--- src/rtl/imem_loader.sv ---
// imem_loader: receives a framed byte stream and writes big-endian 16-bit words into the
// core's instruction memory, holding the core in reset for the whole load.
// Frame: N[15:8], N[7:0], N words (hi byte first), then one checksum byte when
// IMEM_LOADER_CHECKSUM_EN is defined (8-bit sum of every preceding frame byte).
module imem_loader #(
  parameter logic [15:0] BASE_ADDR = 16'h0000,
  parameter int unsigned DEPTH     = 256
) (
  input  logic        clk,
  input  logic        reset,
  input  logic        start,
  input  logic [7:0]  byte_in,
  input  logic        byte_valid,
  output logic        byte_ready,
  output logic [15:0] mem_address,
  output logic [15:0] mem_data,
  output logic        mem_wren,
  output logic        cpu_hold,
  output logic        done,
  output logic        error,
  output logic [15:0] words_loaded
);

  typedef enum logic [2:0] {
    StIdle,
    StLenHi,
    StLenLo,
    StDataHi,
    StDataLo,
`ifdef IMEM_LOADER_CHECKSUM_EN
    StCheck,
`endif
    StDone,
    StError
  } state_e;

  state_e state_q, state_d;

  logic [15:0] len_q, len_d;
  logic [7:0]  hi_q, hi_d;
  logic [15:0] words_loaded_q, words_loaded_d;
  logic [15:0] mem_address_q, mem_address_d;
  logic [15:0] mem_data_q, mem_data_d;
  logic        mem_wren_q, mem_wren_d;
  logic        byte_ready_q, byte_ready_d;
  logic        cpu_hold_q, cpu_hold_d;
  logic        done_q, done_d;
  logic        error_q, error_d;
`ifdef IMEM_LOADER_CHECKSUM_EN
  logic [7:0]  csum_q, csum_d;
`endif

  logic        xfer;
  logic [15:0] len_full;
  logic        last_word;

  // byte_ready_q always mirrors "state_q is a loading state", so this is the handshake.
  assign xfer      = byte_valid & byte_ready_q;
  assign len_full  = {len_q[15:8], byte_in};
  assign last_word = (words_loaded_q + 16'd1) == len_q;

  // State and output registers.
  always_ff @(posedge clk or posedge reset) begin
    if (reset) begin
      state_q        <= StIdle;
      len_q          <= 16'd0;
      hi_q           <= 8'd0;
      words_loaded_q <= 16'd0;
      mem_address_q  <= BASE_ADDR;
      mem_data_q     <= 16'd0;
      mem_wren_q     <= 1'b0;
      byte_ready_q   <= 1'b0;
      cpu_hold_q     <= 1'b0;
      done_q         <= 1'b0;
      error_q        <= 1'b0;
`ifdef IMEM_LOADER_CHECKSUM_EN
      csum_q         <= 8'd0;
`endif
    end else begin
      state_q        <= state_d;
      len_q          <= len_d;
      hi_q           <= hi_d;
      words_loaded_q <= words_loaded_d;
      mem_address_q  <= mem_address_d;
      mem_data_q     <= mem_data_d;
      mem_wren_q     <= mem_wren_d;
      byte_ready_q   <= byte_ready_d;
      cpu_hold_q     <= cpu_hold_d;
      done_q         <= done_d;
      error_q        <= error_d;
`ifdef IMEM_LOADER_CHECKSUM_EN
      csum_q         <= csum_d;
`endif
    end
  end

  // Next state and datapath: frame parsing, word assembly and the write strobe.
  always_comb begin
    state_d        = state_q;
    len_d          = len_q;
    hi_d           = hi_q;
    words_loaded_d = words_loaded_q;
    mem_address_d  = mem_address_q;
    mem_data_d     = mem_data_q;
    mem_wren_d     = 1'b0;
`ifdef IMEM_LOADER_CHECKSUM_EN
    csum_d         = csum_q;
`endif

    unique case (state_q)
      StIdle, StDone, StError: begin
        if (start) begin
          state_d        = StLenHi;
          words_loaded_d = 16'd0;
`ifdef IMEM_LOADER_CHECKSUM_EN
          csum_d         = 8'd0;
`endif
        end
      end
      StLenHi: begin
        if (xfer) begin
          len_d[15:8] = byte_in;
          state_d     = StLenLo;
        end
      end
      StLenLo: begin
        if (xfer) begin
          len_d[7:0] = byte_in;
          if ({16'd0, len_full} > DEPTH) begin
            state_d = StError;
          end else if (len_full == 16'd0) begin
`ifdef IMEM_LOADER_CHECKSUM_EN
            state_d = StCheck;
`else
            state_d = StDone;
`endif
          end else begin
            state_d = StDataHi;
          end
        end
      end
      StDataHi: begin
        if (xfer) begin
          hi_d    = byte_in;
          state_d = StDataLo;
        end
      end
      StDataLo: begin
        if (xfer) begin
          mem_data_d     = {hi_q, byte_in};
          mem_address_d  = BASE_ADDR + words_loaded_q;
          mem_wren_d     = 1'b1;
          words_loaded_d = words_loaded_q + 16'd1;
          if (last_word) begin
`ifdef IMEM_LOADER_CHECKSUM_EN
            state_d = StCheck;
`else
            state_d = StDone;
`endif
          end else begin
            state_d = StDataHi;
          end
        end
      end
`ifdef IMEM_LOADER_CHECKSUM_EN
      StCheck: begin
        if (xfer) begin
          state_d = (byte_in == csum_q) ? StDone : StError;
        end
      end
`endif
      default: state_d = StIdle;
    endcase

`ifdef IMEM_LOADER_CHECKSUM_EN
    // Every accepted frame byte except the check byte itself feeds the sum.
    if (xfer && (state_q != StCheck)) begin
      csum_d = csum_q + byte_in;
    end
`endif
  end

  // Registered status outputs, decoded from the next state so they settle with it.
  always_comb begin
    byte_ready_d = !(state_d inside {StIdle, StDone, StError});
    cpu_hold_d   = !(state_d inside {StIdle, StDone});
    done_d       = (state_d == StDone);
    error_d      = (state_d == StError);
  end

  assign byte_ready   = byte_ready_q;
  assign mem_address  = mem_address_q;
  assign mem_data     = mem_data_q;
  assign mem_wren     = mem_wren_q;
  assign cpu_hold     = cpu_hold_q;
  assign done         = done_q;
  assign error        = error_q;
  assign words_loaded = words_loaded_q;

endmodule

--- config.mk ---
export PLATFORM = asap7
export DESIGN_NAME = imem_loader
export DESIGN_NICKNAME = d
export VERILOG_FILES = /design/src/rtl/imem_loader.sv
export SDC_FILE = /design/constraint.sdc
export NUM_CORES = 1
export LEC_CHECK = 0
export BUFFER_PORTS_ARGS = -buffer_cell BUFx3_ASAP7_75t_R
export CAP_MARGIN = 20
export CORE_MARGIN = 1
export CORE_UTILIZATION = 63
export CORNER = BC
export CTS_CLUSTER_SIZE = 8
export DETAILED_ROUTE_END_ITERATION = 7
export HOLD_SLACK_MARGIN = 12.0
export PLACE_DENSITY = 0.87
export SYNTH_ARGS = -nofsm -noshare
export SYNTH_HDL_FRONTEND = slang
export SYNTH_SLANG_ARGS = --single-unit
--- constraint.sdc ---
# times in ps, capacitances in fF
create_clock -name clk -period 550 [get_ports clk]
set_input_delay 27.5 -clock clk [delete_from_list [all_inputs] [get_ports clk]]
set_output_delay 27.5 -clock clk [all_outputs]
set_load 0.5 [all_outputs]
==> flow_results.org, run 1 <==
** Run status
- The run finished with clean final reports.

** Finish
- Ant diodes :: 0
- In the layout the commonest cells are 80 x DFFASRHQNx1_ASAP7_75t_R, 80 x TIEHIx1_ASAP7_75t_R, 65 x BUFx3_ASAP7_75t_R.
- Reg area :: around 30 um^2
- Final cell area excluding filler cells :: 75.5 um^2
- From synthesis to final layout, the design area changed by 19.8%.
- Share of final-layout standard cells stronger than drive strength 1 :: 0.349
- Layout Utilization :: 0.782
- NumNets Final :: 603
- Summing all multi-input logic gate instances after layout gives 27.6 um^2.
- Filler cell count :: slightly below 500

** Setup path
- Required time of the critical path :: 588 ps
- CP Class :: reg2reg
- At the worst endpoint, the arrival time is slightly below 500 ps.
- For the worst flop-to-flop path, the logic depth is 9.
- The largest single stage delay on the critical path is 81 ps.
- Traced cell by cell, the critical path runs through INVx1 > AND3x1 > NAND2x1 > INVx2 > NOR2x1 > OA211x2 > AND2x2 > OAI21x1 > OA211x2.
- The endpoint identified for the worst register-to-register timing path is byte_ready$_DFF_PP0_.
- Type of element launching the critical path :: register
- Category of the worst setup path capture point :: register
- Along the worst path, the maximum fanout reaches 37.
- R2r startpoint :: state_q[2]$_DFF_PP0_
- The most numerous cell type found on the critical path is OA211x2_ASAP7_75t_R.
- Flop-to-flop setup slack :: 108 ps
- Among all stages on the critical path, the largest delay is contributed by AND3x1_ASAP7_75t_R.

** STA
- Setup-failing EPs final :: 0
- Derived from the worst setup path, the maximum achievable clock frequency is 2.26 GHz.
- Dividing the final minimum period by the clock period gives 0.804.
- Counting I/O delays and the setup requirement, the final critical path takes roughly 440 ps.
- Unrepaired setup endpoints after global routing :: false
- The hold violation count in the final report was 0.
- Tightest Pin Transition :: 145 ps
- In this run the tightest slew margin relative to its limit is 0.546.
- The max-slew violation total from the final report is 0.
- Clock Skew :: 6.32 ps
- Total Negative Setup Slacks :: 0 ps

** Detailed routing
- The pre-antenna-repair detailed-routing pass consisted of 5 iterations.
- Post-DRT Antenna Nets :: 0
- Residual DRC :: 0
- Wire length after detailed routing :: 1.24 mm
- Vias after detailed routing :: ~4600
- Number of DRC markers after the initial detailed-route iteration :: 115
- Wirelength per Cell :: 1.86 um
- In the routed layout, each cell is associated on average with a via count of 6.85.

** Worst hold path
- Start point of the worst hold path :: byte_in[0]
- Endpoint of the worst hold-timing path :: len_q[0]$_DFFE_PP0P_
- Classification of the worst-slack hold path :: in2reg
- Hold Path Depth :: 4

** Global route
- In the global route stage, overall resource usage came out at 0.107.
- Maximum number of pins on one net before global-route repair :: 46
- Most Crowded Layer GR :: M2
- Wire length of the first global-routing pass :: 2.05 mm
- Vias in the first global route :: around 4300
- M4 usage in global routing :: 0.0293
- M3 usage in global routing :: 0.223
- Total global routing overflow :: 0
- For this run, global-route usage on M2 was measured as 0.238.

** Floorplanning
- Number of rows created at floorplan :: 36
- Die extent in x :: 12.0 um
- Initial core utilization :: 0.653
- The die is 12.0 um tall.
- After floorplanning, the core was sized to cover 96.6 um^2.
- The die covers about 140 um^2.
- For this design the top-level I/O count stands at 65.

** Placement
- Placed wire-length estimate :: 880 um
- At the end of routability-driven placement, the weighted congestion stood at 0.590.
- During placement, the flow inserted port buffers numbering 64.
- Summing all placed instances gives a cell area of 72.5 um^2.

** Synthesis
- Post-Synthesis Cells :: 441
- Total number of yosys warnings :: 1
- Of the post-synthesis cell area, the dominant cell type holds 0.481.
- Among all flip-flop cells after synthesis, the most frequent one is DFFASRHQNx1_ASAP7_75t_R.
- In this run the mean area of a mapped cell was 0.143 um^2.
- In this run, distinct cell masters in the synthesized netlist total 36.
- In this run, synthesis produced a sequential element count of 80.
- Of the synthesized area, sequential elements account for 0.481.
- Synthesized cell area :: 63.0 um^2
- Of all cell types, the one taking the most synthesized area is DFFASRHQNx1_ASAP7_75t_R.
- Largest cells by area after synthesis :: DFFASRHQNx1_ASAP7_75t_R 48%, OA21x2_ASAP7_75t_R 9.4%, NAND2x1_ASAP7_75t_R 5.7%, AO21x1_ASAP7_75t_R 4.7%, INVx1_ASAP7_75t_R 4.5%
- Async S/R FF share, synth :: 1.00

** Clock tree
- In this run, CTS created clock tree buffers numbering 9.
- The clock passes through at most 2 buffers.
- Clock-pin slew was measured on the worst setup and hold paths at 32 ps.
- TritonCTS built the clock tree.
- Setup fix buffers added after clock tree synthesis :: 0
- CTS Root Cell :: BUFx2_ASAP7_75t_R
- Number of clock sinks :: 80
- CTS built an H-tree with a depth of 3.
- Clock Latency Late Sink :: a little under 50 ps

** Power
- Power Dens Cells :: 13000 mW/mm^2
- Cell leakage power :: 37.5 nW
- Across the VDD grid, the largest voltage drop is 0.00399 V.

** Run
- Max-cap check violation count :: 0
==> layer usage <==
layer / up-vias / share of wire / wire [um]
M1: 1696 / - / -
M2: 2455 / 0.34 / 420
M3: 376 / 0.51 / 639
M4: 52 / 0.11 / 140
M5: 0 / 0.034 / 42
M6: 0 / 0 / 0
M7: - / 0 / 0
==> timing repair <==
item	in CTS	in global routing
resized for setup	0	0
hold endpoints to repair	68	0
hold buffers	19	0
==> synthesized netlist by cell type (all sizes together) (3+ instances only) <==
library cell and count:
AND3 8, AND4 8, AO21 34, AOI21 6, OR2 9, NOR2 16
NAND2 41, OR4 13, BUF 25, INV 67, XOR2 10, OR5 3
XNOR2 7, OA21 58, OA211 4, OR3 12, AO32 12, OAI21 10
DFFASRHQN 80, AND2 8
==> critical path: cells and delay by family (launching register included) <==
kind	cells	cell delay (ps)
DFF	1	64
buffers and inverters	2	81
and+or+nand+nor	4	184
AOI/OAI and AO/OA	3	81
==> report_power, final <==
group | total, W | internal, W | switching, W
clock network | 0.000123 | 0.0000397 | 0.0000834
logic | 0.000463 | 0.000273 | 0.000190
registers | 0.000398 | 0.000327 | 0.0000711
==> kinds of logic after synthesis <==
logic type	count (synthesis)	share of synthesized area
AOI/OAI and AO/OA	131	0.218
xor gates and xnor gates	17	0.0432
buffers and inverters	92	0.0802
DFF	80	0.481
other	1	0.000694
and+or+nand+nor	120	0.177
==> area by class of cell <==
class	instances	area share
clock inverter	5	0.00908
inverter	67	0.0394
multi-input combinational	268	0.366
tie	80	0.0463
tap	72	0.0278
timing repair buffer	85	0.0979
clock buffer	11	0.0120
sequential	80	0.402
==> per-stage QoR <==
step / setup WS [ps] / hold slack [ps] / cells / total power (W)
3_3_place_gp: 135 / 39.4 / 632 / 0.000851
4_1_cts: 126 / 14.7 / 668 / 0.000983
5_1_grt: 98.1 / 12.3 / 668 / 0.00102
3_5_place_dp: 129 / 39.7 / 633 / 0.000862
6_report: 108 / 15.1 / 668 / 0.000984
2_1_floorplan: 252 / 32.4 / 520 / 0.000758
==> state kept, by name (all words and copies together), names as in the netlist <==
name          count
byte_ready        1
mem_address      16
done              1
words_loaded     16
mem_data         16
state_q           3
hi_q              8
mem_wren          1
len_q            16
error             1
cpu_hold          1
==> how the worst max path moves through the flow <==
stage | startpoint | end | slack (ps) | depth (start not counted)
2_1_floorplan | words_loaded[1]$_DFFE_PP0P_ | byte_ready$_DFF_PP0_ | 252 | 9
3_3_place_gp | state_q[2]$_DFF_PP0_ | byte_ready$_DFF_PP0_ | 135 | 8
3_5_place_dp | state_q[2]$_DFF_PP0_ | byte_ready$_DFF_PP0_ | 129 | 8
4_1_cts | state_q[2]$_DFF_PP0_ | byte_ready$_DFF_PP0_ | 126 | 9
5_1_grt | state_q[2]$_DFF_PP0_ | byte_ready$_DFF_PP0_ | 98 | 9
6_report | state_q[2]$_DFF_PP0_ | byte_ready$_DFF_PP0_ | 108 | 9
Note: power is estimated with default switching activity, not from simulation.
==> run 2, diff against run 1 <==
--- a/config.mk
+++ b/config.mk
@@ -8,12 +8,12 @@
 export BUFFER_PORTS_ARGS = -buffer_cell BUFx3_ASAP7_75t_R
 export CAP_MARGIN = 20
 export CORE_MARGIN = 1
-export CORE_UTILIZATION = 63
+export CORE_UTILIZATION = 53
 export CORNER = BC
 export CTS_CLUSTER_SIZE = 8
 export DETAILED_ROUTE_END_ITERATION = 7
 export HOLD_SLACK_MARGIN = 12.0
-export PLACE_DENSITY = 0.87
+export PLACE_DENSITY = 0.79
 export SYNTH_ARGS = -nofsm -noshare
 export SYNTH_HDL_FRONTEND = slang
 export SYNTH_SLANG_ARGS = --single-unit
==> constraint.sdc (replaced) <==
# times in ps, capacitances in fF
create_clock -name clk -period 360 [get_ports clk]
set_input_delay 18 -clock clk [delete_from_list [all_inputs] [get_ports clk]]
set_output_delay 18 -clock clk [all_outputs]
set_load 0.5 [all_outputs]
==> run 2 against run 1 <==
Against the previous run:
- largest cell class unchanged
- cell count rose by 2.5%
- sequential share of layout area fell by 0.66 points
- die area rose by 16%
- critical path depth did not move
- clock power rose by 93%
- worst setup slack got worse by 73 ps
- power rose by 59%
- critical path type unchanged
- global-route usage fell by 0.87 points
- utilization fell by 13 points
- via count rose by 2.0%
==> flow_results.org, run 2 (synthesis gave the netlist of run 1 again) <==
** Detailed routing
- Via/cell ratio :: 6.82
- Number of DRC markers after the initial detailed-route iteration :: 99
- Post-DRT Antenna Nets :: 0
- Vias after detailed routing :: 4669
- For this block, the routed nets add up to 1.30 mm of wire.
- Dividing the detail-routed wire length by the instance count gives approximately 1.9 um.
- First-pass iteration count of the detailed router :: 4
- In the routed design, unresolved DRC markers number 0.

** Floorplanning
- The floorplan step defined a core boundary enclosing 117 um^2.
- Row generation in the floorplan step produced 40 rows.
- The die is between 10 and 15 um wide.
- Initial core utilization :: 0.538
- Die height :: about 13 um
- Top-level I/O count :: 65
- The die covers 167 um^2.

** STA
- Crit share post-route :: 0.903
- Final hold slack :: 10.8 ps
- Fin. Hold Viols :: 0
- Timing would allow up to 3.08 GHz.
- The max-slew violation total from the final report came to 0.
- In this run the tightest slew margin relative to its limit is 0.560.
- Summed over all failing endpoints, the final setup total negative slack is 0 ps.
- Setup repair after global routing left no endpoint under its margin.
- Clock skew on the completed layout was measured at 2.97 ps.
- After layout, the minimum clock period comes to 325 ps.
- Setup violations remaining at the end of the flow were counted as 0.
- For the pin with the worst max-slew slack, the measured transition is 141 ps.

** Finish
- Ant diodes :: 0
- The final layout contains 612 nets.
- Syn-to-layout area delta :: 21.7%
- Share of final-layout standard cells stronger than drive strength 1 :: 0.359
- Leading cell types in the layout, fill and taps excluded :: 80 x DFFASRHQNx1_ASAP7_75t_R, 80 x TIEHIx1_ASAP7_75t_R, 69 x BUFx3_ASAP7_75t_R

** Clock tree
- Number of clock sinks :: 80
- CTS tree :: done
- Count of hold buffers inserted by post-cts repair :: 23
- Clock-pin slew was measured on the worst setup and hold paths at 19 ps.
- In this run the deepest clock path goes through 2 buffers.
- CTS placed an instance of BUFx4_ASAP7_75t_R at the clock tree root.
- Gates resized, CTS repair :: 0
- Post-CTS timing repair inserted 0 buffers for setup.
- CTS H-tree lvls :: 3
- Clock Latency Late Sink :: ~47 ps
- Buffers inserted during clock tree synthesis total 9.

** Global route
- Total global routing overflow :: 0
- Entering global routing, the biggest net connects 42 pins.
- All-layer global routing usage :: 0.0979
- Vias in the first global route :: 4372
- The first global-routing pass estimated 2.11 mm of wire.

** Setup path
- Worst Path Max Fanout :: 16
- Category of the worst setup path capture point :: register
- Type of element launching the critical path :: register
- CP Class :: reg2reg
- For the worst setup path, the data arrival time is 360 ps.
- Slowest-stage cell, CP :: DFFASRHQNx1_ASAP7_75t_R
- In this design, the largest share of critical-path delay is due to simple AND/OR/NAND/NOR gates.
- In this design, the stage delay of the slowest critical-path cell is 62 ps.
- Series of cell instances along the critical path :: OR4x2 > OR3x2 > AO32x1 > OR4x1 > OR5x1 > OA21x2 > OR2x4 > INVx2 > AND2x2
- Data on the critical path is required at its endpoint by about 390 ps.
- Number of buffer and inverter instances along the worst setup path :: 1

** Run status
- The flow ran to the end, and the final reports show no timing, DRC or antenna violations.

** Placement
- Gp weighted congestion :: about 0.58
- Placed wire-length estimate :: ~900 um
- Input/output buffers :: 64

** Run
- Max-cap check violation count :: 0

** Power
- Power Dens Cells :: 20400 mW/mm^2
- Summed over all cells, the static leakage comes to 38.7 nW.
- VDD IR max :: 0.00782 V

** Worst hold path
- The tightest min-delay check is of the in2async type.
==> run 2: final cells by class <==
cell class | instances | area [um^2]
Fill cell | 601 | 40.5
Multi-Input combinational cell | 268 | 27.6
Timing Repair Buffer | 94 | 8.11
Tap cell | 80 | 2.33
Inverter | 67 | 2.97
Clock buffer | 13 | 1.63
Clock inverter | 3 | 0.262
Tie cell | 80 | 3.50
Sequential cell | 80 | 30.3
==> run 2: stage by stage <==
| step | total power (W) | instance area [um^2] | worst slack, ps | std cells | utilization |
|---|---|---|---|---|---|
| after floorplan | 0.00116 | 66.5 | 62.1 | 520 | - |
| after global placement | 0.00131 | 72.8 | 46.6 | 644 | 0.621 |
| after detailed placement | 0.00132 | 73.1 | 43.0 | 645 | 0.624 |
| after CTS | 0.00157 | 76.7 | 38.9 | 684 | 0.654 |
| after global routing | 0.00162 | 76.7 | 27.4 | 685 | 0.655 |
| final | 0.00157 | 76.7 | 35.0 | 685 | 0.655 |
==> run 2: per-layer routing <==
layer  GRT usage  wire length [um]  share of wire
M2         0.218               438           0.34
M3         0.203               659           0.51
M4        0.0255               162           0.12
M5        0.0345                43          0.033
M6             0                 0              0
M7             0                 0              0
==> run 2: power by group <==
part           switching [W]  internal [W]
clock               0.000120      0.000118
sequential          0.000109      0.000500
combinational       0.000294      0.000425
total               0.000523       0.00104
==> run 2: path summary, 6_finish.rpt <==
kind	startpoint	endpoint	slack, ps	depth (start not counted)
setup / recovery	words_loaded[0]$_DFFE_PP0P_	error$_DFF_PP0_	35	9
hold / removal	reset	mem_wren$_DFF_PP0_	11	3
setup reg to reg	words_loaded[0]$_DFFE_PP0P_	error$_DFF_PP0_	35	9
hold reg to reg	mem_address[10]$_DFFE_PP0P_	mem_address[10]$_DFFE_PP0P_	40	1
max in group asynchronous	reset	byte_ready$_DFF_PP0_	276	4
min in group clk	byte_in[0]	len_q[8]$_DFFE_PP0P_	13	4
==> run 2: worst min-delay path: stages <==
cell and delay [ps]:
BUFx2_ASAP7_75t_R 11, BUFx3_ASAP7_75t_R 12, INVx2_ASAP7_75t_R 48
==> run 3, diff against run 2 <==
--- a/config.mk
+++ b/config.mk
@@ -8,12 +8,13 @@
 export BUFFER_PORTS_ARGS = -buffer_cell BUFx3_ASAP7_75t_R
 export CAP_MARGIN = 20
 export CORE_MARGIN = 1
-export CORE_UTILIZATION = 53
+export CORE_UTILIZATION = 58
 export CORNER = BC
 export CTS_CLUSTER_SIZE = 8
 export DETAILED_ROUTE_END_ITERATION = 7
 export HOLD_SLACK_MARGIN = 12.0
-export PLACE_DENSITY = 0.79
+export PLACE_DENSITY = 0.81
+export RECOVER_POWER = 25
 export SYNTH_ARGS = -nofsm -noshare
 export SYNTH_HDL_FRONTEND = slang
 export SYNTH_SLANG_ARGS = --single-unit
==> constraint.sdc (replaced) <==
# times in ps, capacitances in fF
create_clock -name clk -period 370 [get_ports clk]
set_input_delay 18.5 -clock clk [delete_from_list [all_inputs] [get_ports clk]]
set_output_delay 18.5 -clock clk [all_outputs]
set_load 0.5 [all_outputs]
==> run 3 against run 2 <==
Against the previous run:
- clock-buffer cell count down 3
- sequential power decreased by 3%
- non-clock buffer count increased by 11
- cell count up 1.0%
- power down 5.4%
- largest cell class unchanged
- cell area down 0.23%
- highest routed layer unchanged
- clock skew is 1.6 ps higher
- die area fell by 7.3%
- critical path depth stayed put
==> flow_results.org, run 3 (synthesis gave the netlist of run 1 again) <==
** Run status
- Run status :: complete, no violations

** Finish
- Of the cells placed in the final design, the portion with a size suffix greater than 1 is 0.369.
- NumNets Final :: 623
- Ant diodes :: 0
- Syn-to-layout area delta :: 21.5%
- The top cell types in the final layout, fill and taps aside, are 80 x DFFASRHQNx1_ASAP7_75t_R, 80 x TIEHIx1_ASAP7_75t_R, 67 x BUFx3_ASAP7_75t_R.
- Once layout is done, the placed cells without fillers occupy 76.6 um^2.
- Filler cell count :: approximately 550

** STA
- The hold violation count in the final report is 0.
- Maximum clock rate :: between 3 and 4 GHz
- The clock period could shrink to 328 ps.
- Relative slew slack :: 0.302
- Setup-failing EPs final :: 0
- The max-slew violation total from the final report came to 0.
- Final hold slack :: 17.8 ps
- Crit share post-route :: 0.887
- Clock Skew :: 4.55 ps
- Adding up every negative setup slack in the final design gives 0 ps.
- For the pin with the worst max-slew slack, the measured transition is 223 ps.
- Setup repair after global routing left no endpoint under its margin.

** Setup path
- STA classifies the critical path startpoint as a register.
- The cell family contributing the most delay on the critical path is simple AND/OR/NAND/NOR gates.
- Together, buffers and inverters on the worst path number 1.
- The most critical setup path has its startpoint at words_loaded[1]$_DFFE_PP0P_.
- The largest individual stage delay along the critical path comes from the cell DFFASRHQNx1_ASAP7_75t_R.
- STA classifies the critical path endpoint as a register.
- In this run the critical register-to-register path is launched from words_loaded[1]$_DFFE_PP0P_.
- Worst Path Max Fanout :: 16
- Endpoint arrival time on the critical path :: 364 ps
- On the worst path, the slowest cell contributes a delay of between 60 and 70 ps.
- Series of cell instances along the critical path :: OR4x2 > OR3x2 > AO32x1 > OR4x1 > OR5x1 > OA21x2 > OR2x4 > INVx2 > AND2x2
- The critical path in this run is classified as reg2reg.
- Data on the critical path is required at its endpoint by 406 ps.

** Detailed routing
- First-pass iteration count of the detailed router :: 4
- Routed wire length on M3 :: between 600 and 700 um
- Post-DRT Antenna Nets :: 0
- Number of DRC markers after the initial detailed-route iteration :: 145
- For this run, design rule violations remaining after detail routing come to 0.
- Sum of routed wire segments on M2 :: 444 um
- Dividing the detail-routed wire length by the instance count gives around 1.9 um.
- Via/cell ratio :: 6.74
- M4 wire len :: 147 um
- For this block, the routed nets add up to approximately 1.3 mm of wire.
- The final route contains 4662 vias.

** Floorplanning
- From bottom edge to top edge, the die measures 12.4 um.
- After floorplanning, the core was sized to cover 106 um^2.
- Die extent in x :: 12.4 um
- Die Outline Area :: 154 um^2
- Top-level I/O count :: 65
- Number of rows created at floorplan :: 38
- Initial core utilization :: 0.593

** Power
- Clock power frac :: 0.120
- The internal portion of the total power is 0.000965 W.
- IR analysis of the VDD net gives a maximum drop of 0.00775 V.
- Cell leakage power :: about 38 nW
- Power Dens Cells :: 19300 mW/mm^2
- Of the total power, the share spent switching nets is 0.348.
- Net switching power :: 0.000516 W
- The share of total power dissipated in combinational logic is 0.480.
- Power share of the sequential group :: 0.401

** Clock tree
- After clock tree synthesis, the clock-pin slew on the worst setup and hold paths is between 30 and 40 ps.
- Number of clock sinks :: 80
- Setup fix buffers added after clock tree synthesis :: 0
- TritonCTS built the clock tree.
- No sink is reached through more buffers than the 2 on the longest clock path.
- Clock Latency Late Sink :: 49 ps
- Gates resized, CTS repair :: 0
- In this run, CTS created clock tree buffers numbering 9.
- The H-tree generated during clock tree synthesis spans 3 levels.
- CTS Root Cell :: BUFx2_ASAP7_75t_R

** Placement
- The count of buffers added on input and output ports is between 60 and 70.
- In this run the cell area measured after placement is 72.9 um^2.
- Gp weighted congestion :: ~0.55
- Detailed placement finished with a half-perimeter wire length of roughly 890 um.

** Global route
- Entering global routing, the biggest net connects 45 pins.
- The number of global-route vias before repair was 4339.
- All-layer global routing usage :: 0.106
- Summed over all layers, the global routing overflow is 0.
- The first global-routing pass estimated 2.08 mm of wire.

** Run
- Max-cap check violation count :: 0

** Worst hold path
- The tightest min-delay check is of the in2reg type.
- In this run the most critical hold path is launched from byte_valid.
==> run 3: repair_timing <==
item                                   in CTS  in global routing
hold buffers                               36                  0
setup endpoints to repair                   0                  0
endpoints found under the hold margin      69                  0
==> run 3: worst reg2reg max path: cells and delay by family (launching register included) <==
family	cells	stage delay, ps
simple gates	6	197
compound gates	2	47
flops	1	65
buf+inv	1	6
==> run 3: path summary, 6_finish.rpt <==
kind | end | slack (ps) | cells past startpoint
setup / recovery | error$_DFF_PP0_ | 42 | 9
hold / removal | state_q[1]$_DFF_PP0_ | 18 | 5
setup reg to reg | error$_DFF_PP0_ | 42 | 9
hold reg to reg | mem_address[8]$_DFFE_PP0P_ | 39 | 1
max in group asynchronous | done$_DFF_PP0_ | 192 | 5
min in group asynchronous | mem_address[1]$_DFFE_PP0P_ | 46 | 4
==> run 3: stage by stage <==
| step | utilization | setup WS [ps] | total power, W | instances |
|---|---|---|---|---|
| after global placement | 0.682 | 54.7 | 0.00127 | 639 |
| after floorplan | - | 72.1 | 0.00113 | 520 |
| after CTS | 0.722 | 45.1 | 0.00148 | 692 |
| after detailed placement | 0.685 | 52.1 | 0.00128 | 640 |
| after global routing | 0.720 | 37.1 | 0.00153 | 692 |
| final | 0.720 | 41.8 | 0.00148 | 692 |
==> run 3: area by class of cell <==
type	count	area, um^2	area share
tap	76	2.22	0.0289
clock buffer	10	0.831	0.0109
multi-input combinational	268	27.6	0.361
timing repair buffer	105	8.63	0.113
sequential	80	30.3	0.396
clock inverter	6	0.496	0.00647
inverter	67	2.96	0.0387
tie	80	3.50	0.0457
==> run 3: power groups by stage <==
| stage | Sequential, W | Clock [W] | Combinational [W] |
|---|---|---|---|
| floorplan | 0.000572 | 0 | 0.000554 |
| global placement | 0.000600 | 0 | 0.000672 |
| detailed placement | 0.000602 | 0 | 0.000681 |
| CTS | 0.000592 | 0.000178 | 0.000711 |
| global route | 0.000601 | 0.000188 | 0.000742 |
| finish | 0.000593 | 0.000177 | 0.000710 |
==> run 3: metal layers <==
metal | part of all wire | global-route usage | up-vias
M7 | 0 | 0 | -
M6 | 0 | 0 | 0
M5 | 0.029 | 0.0305 | 0
M4 | 0.11 | 0.0279 | 49
M3 | 0.51 | 0.224 | 353
M2 | 0.34 | 0.236 | 2524
M1 | - | - | 1736
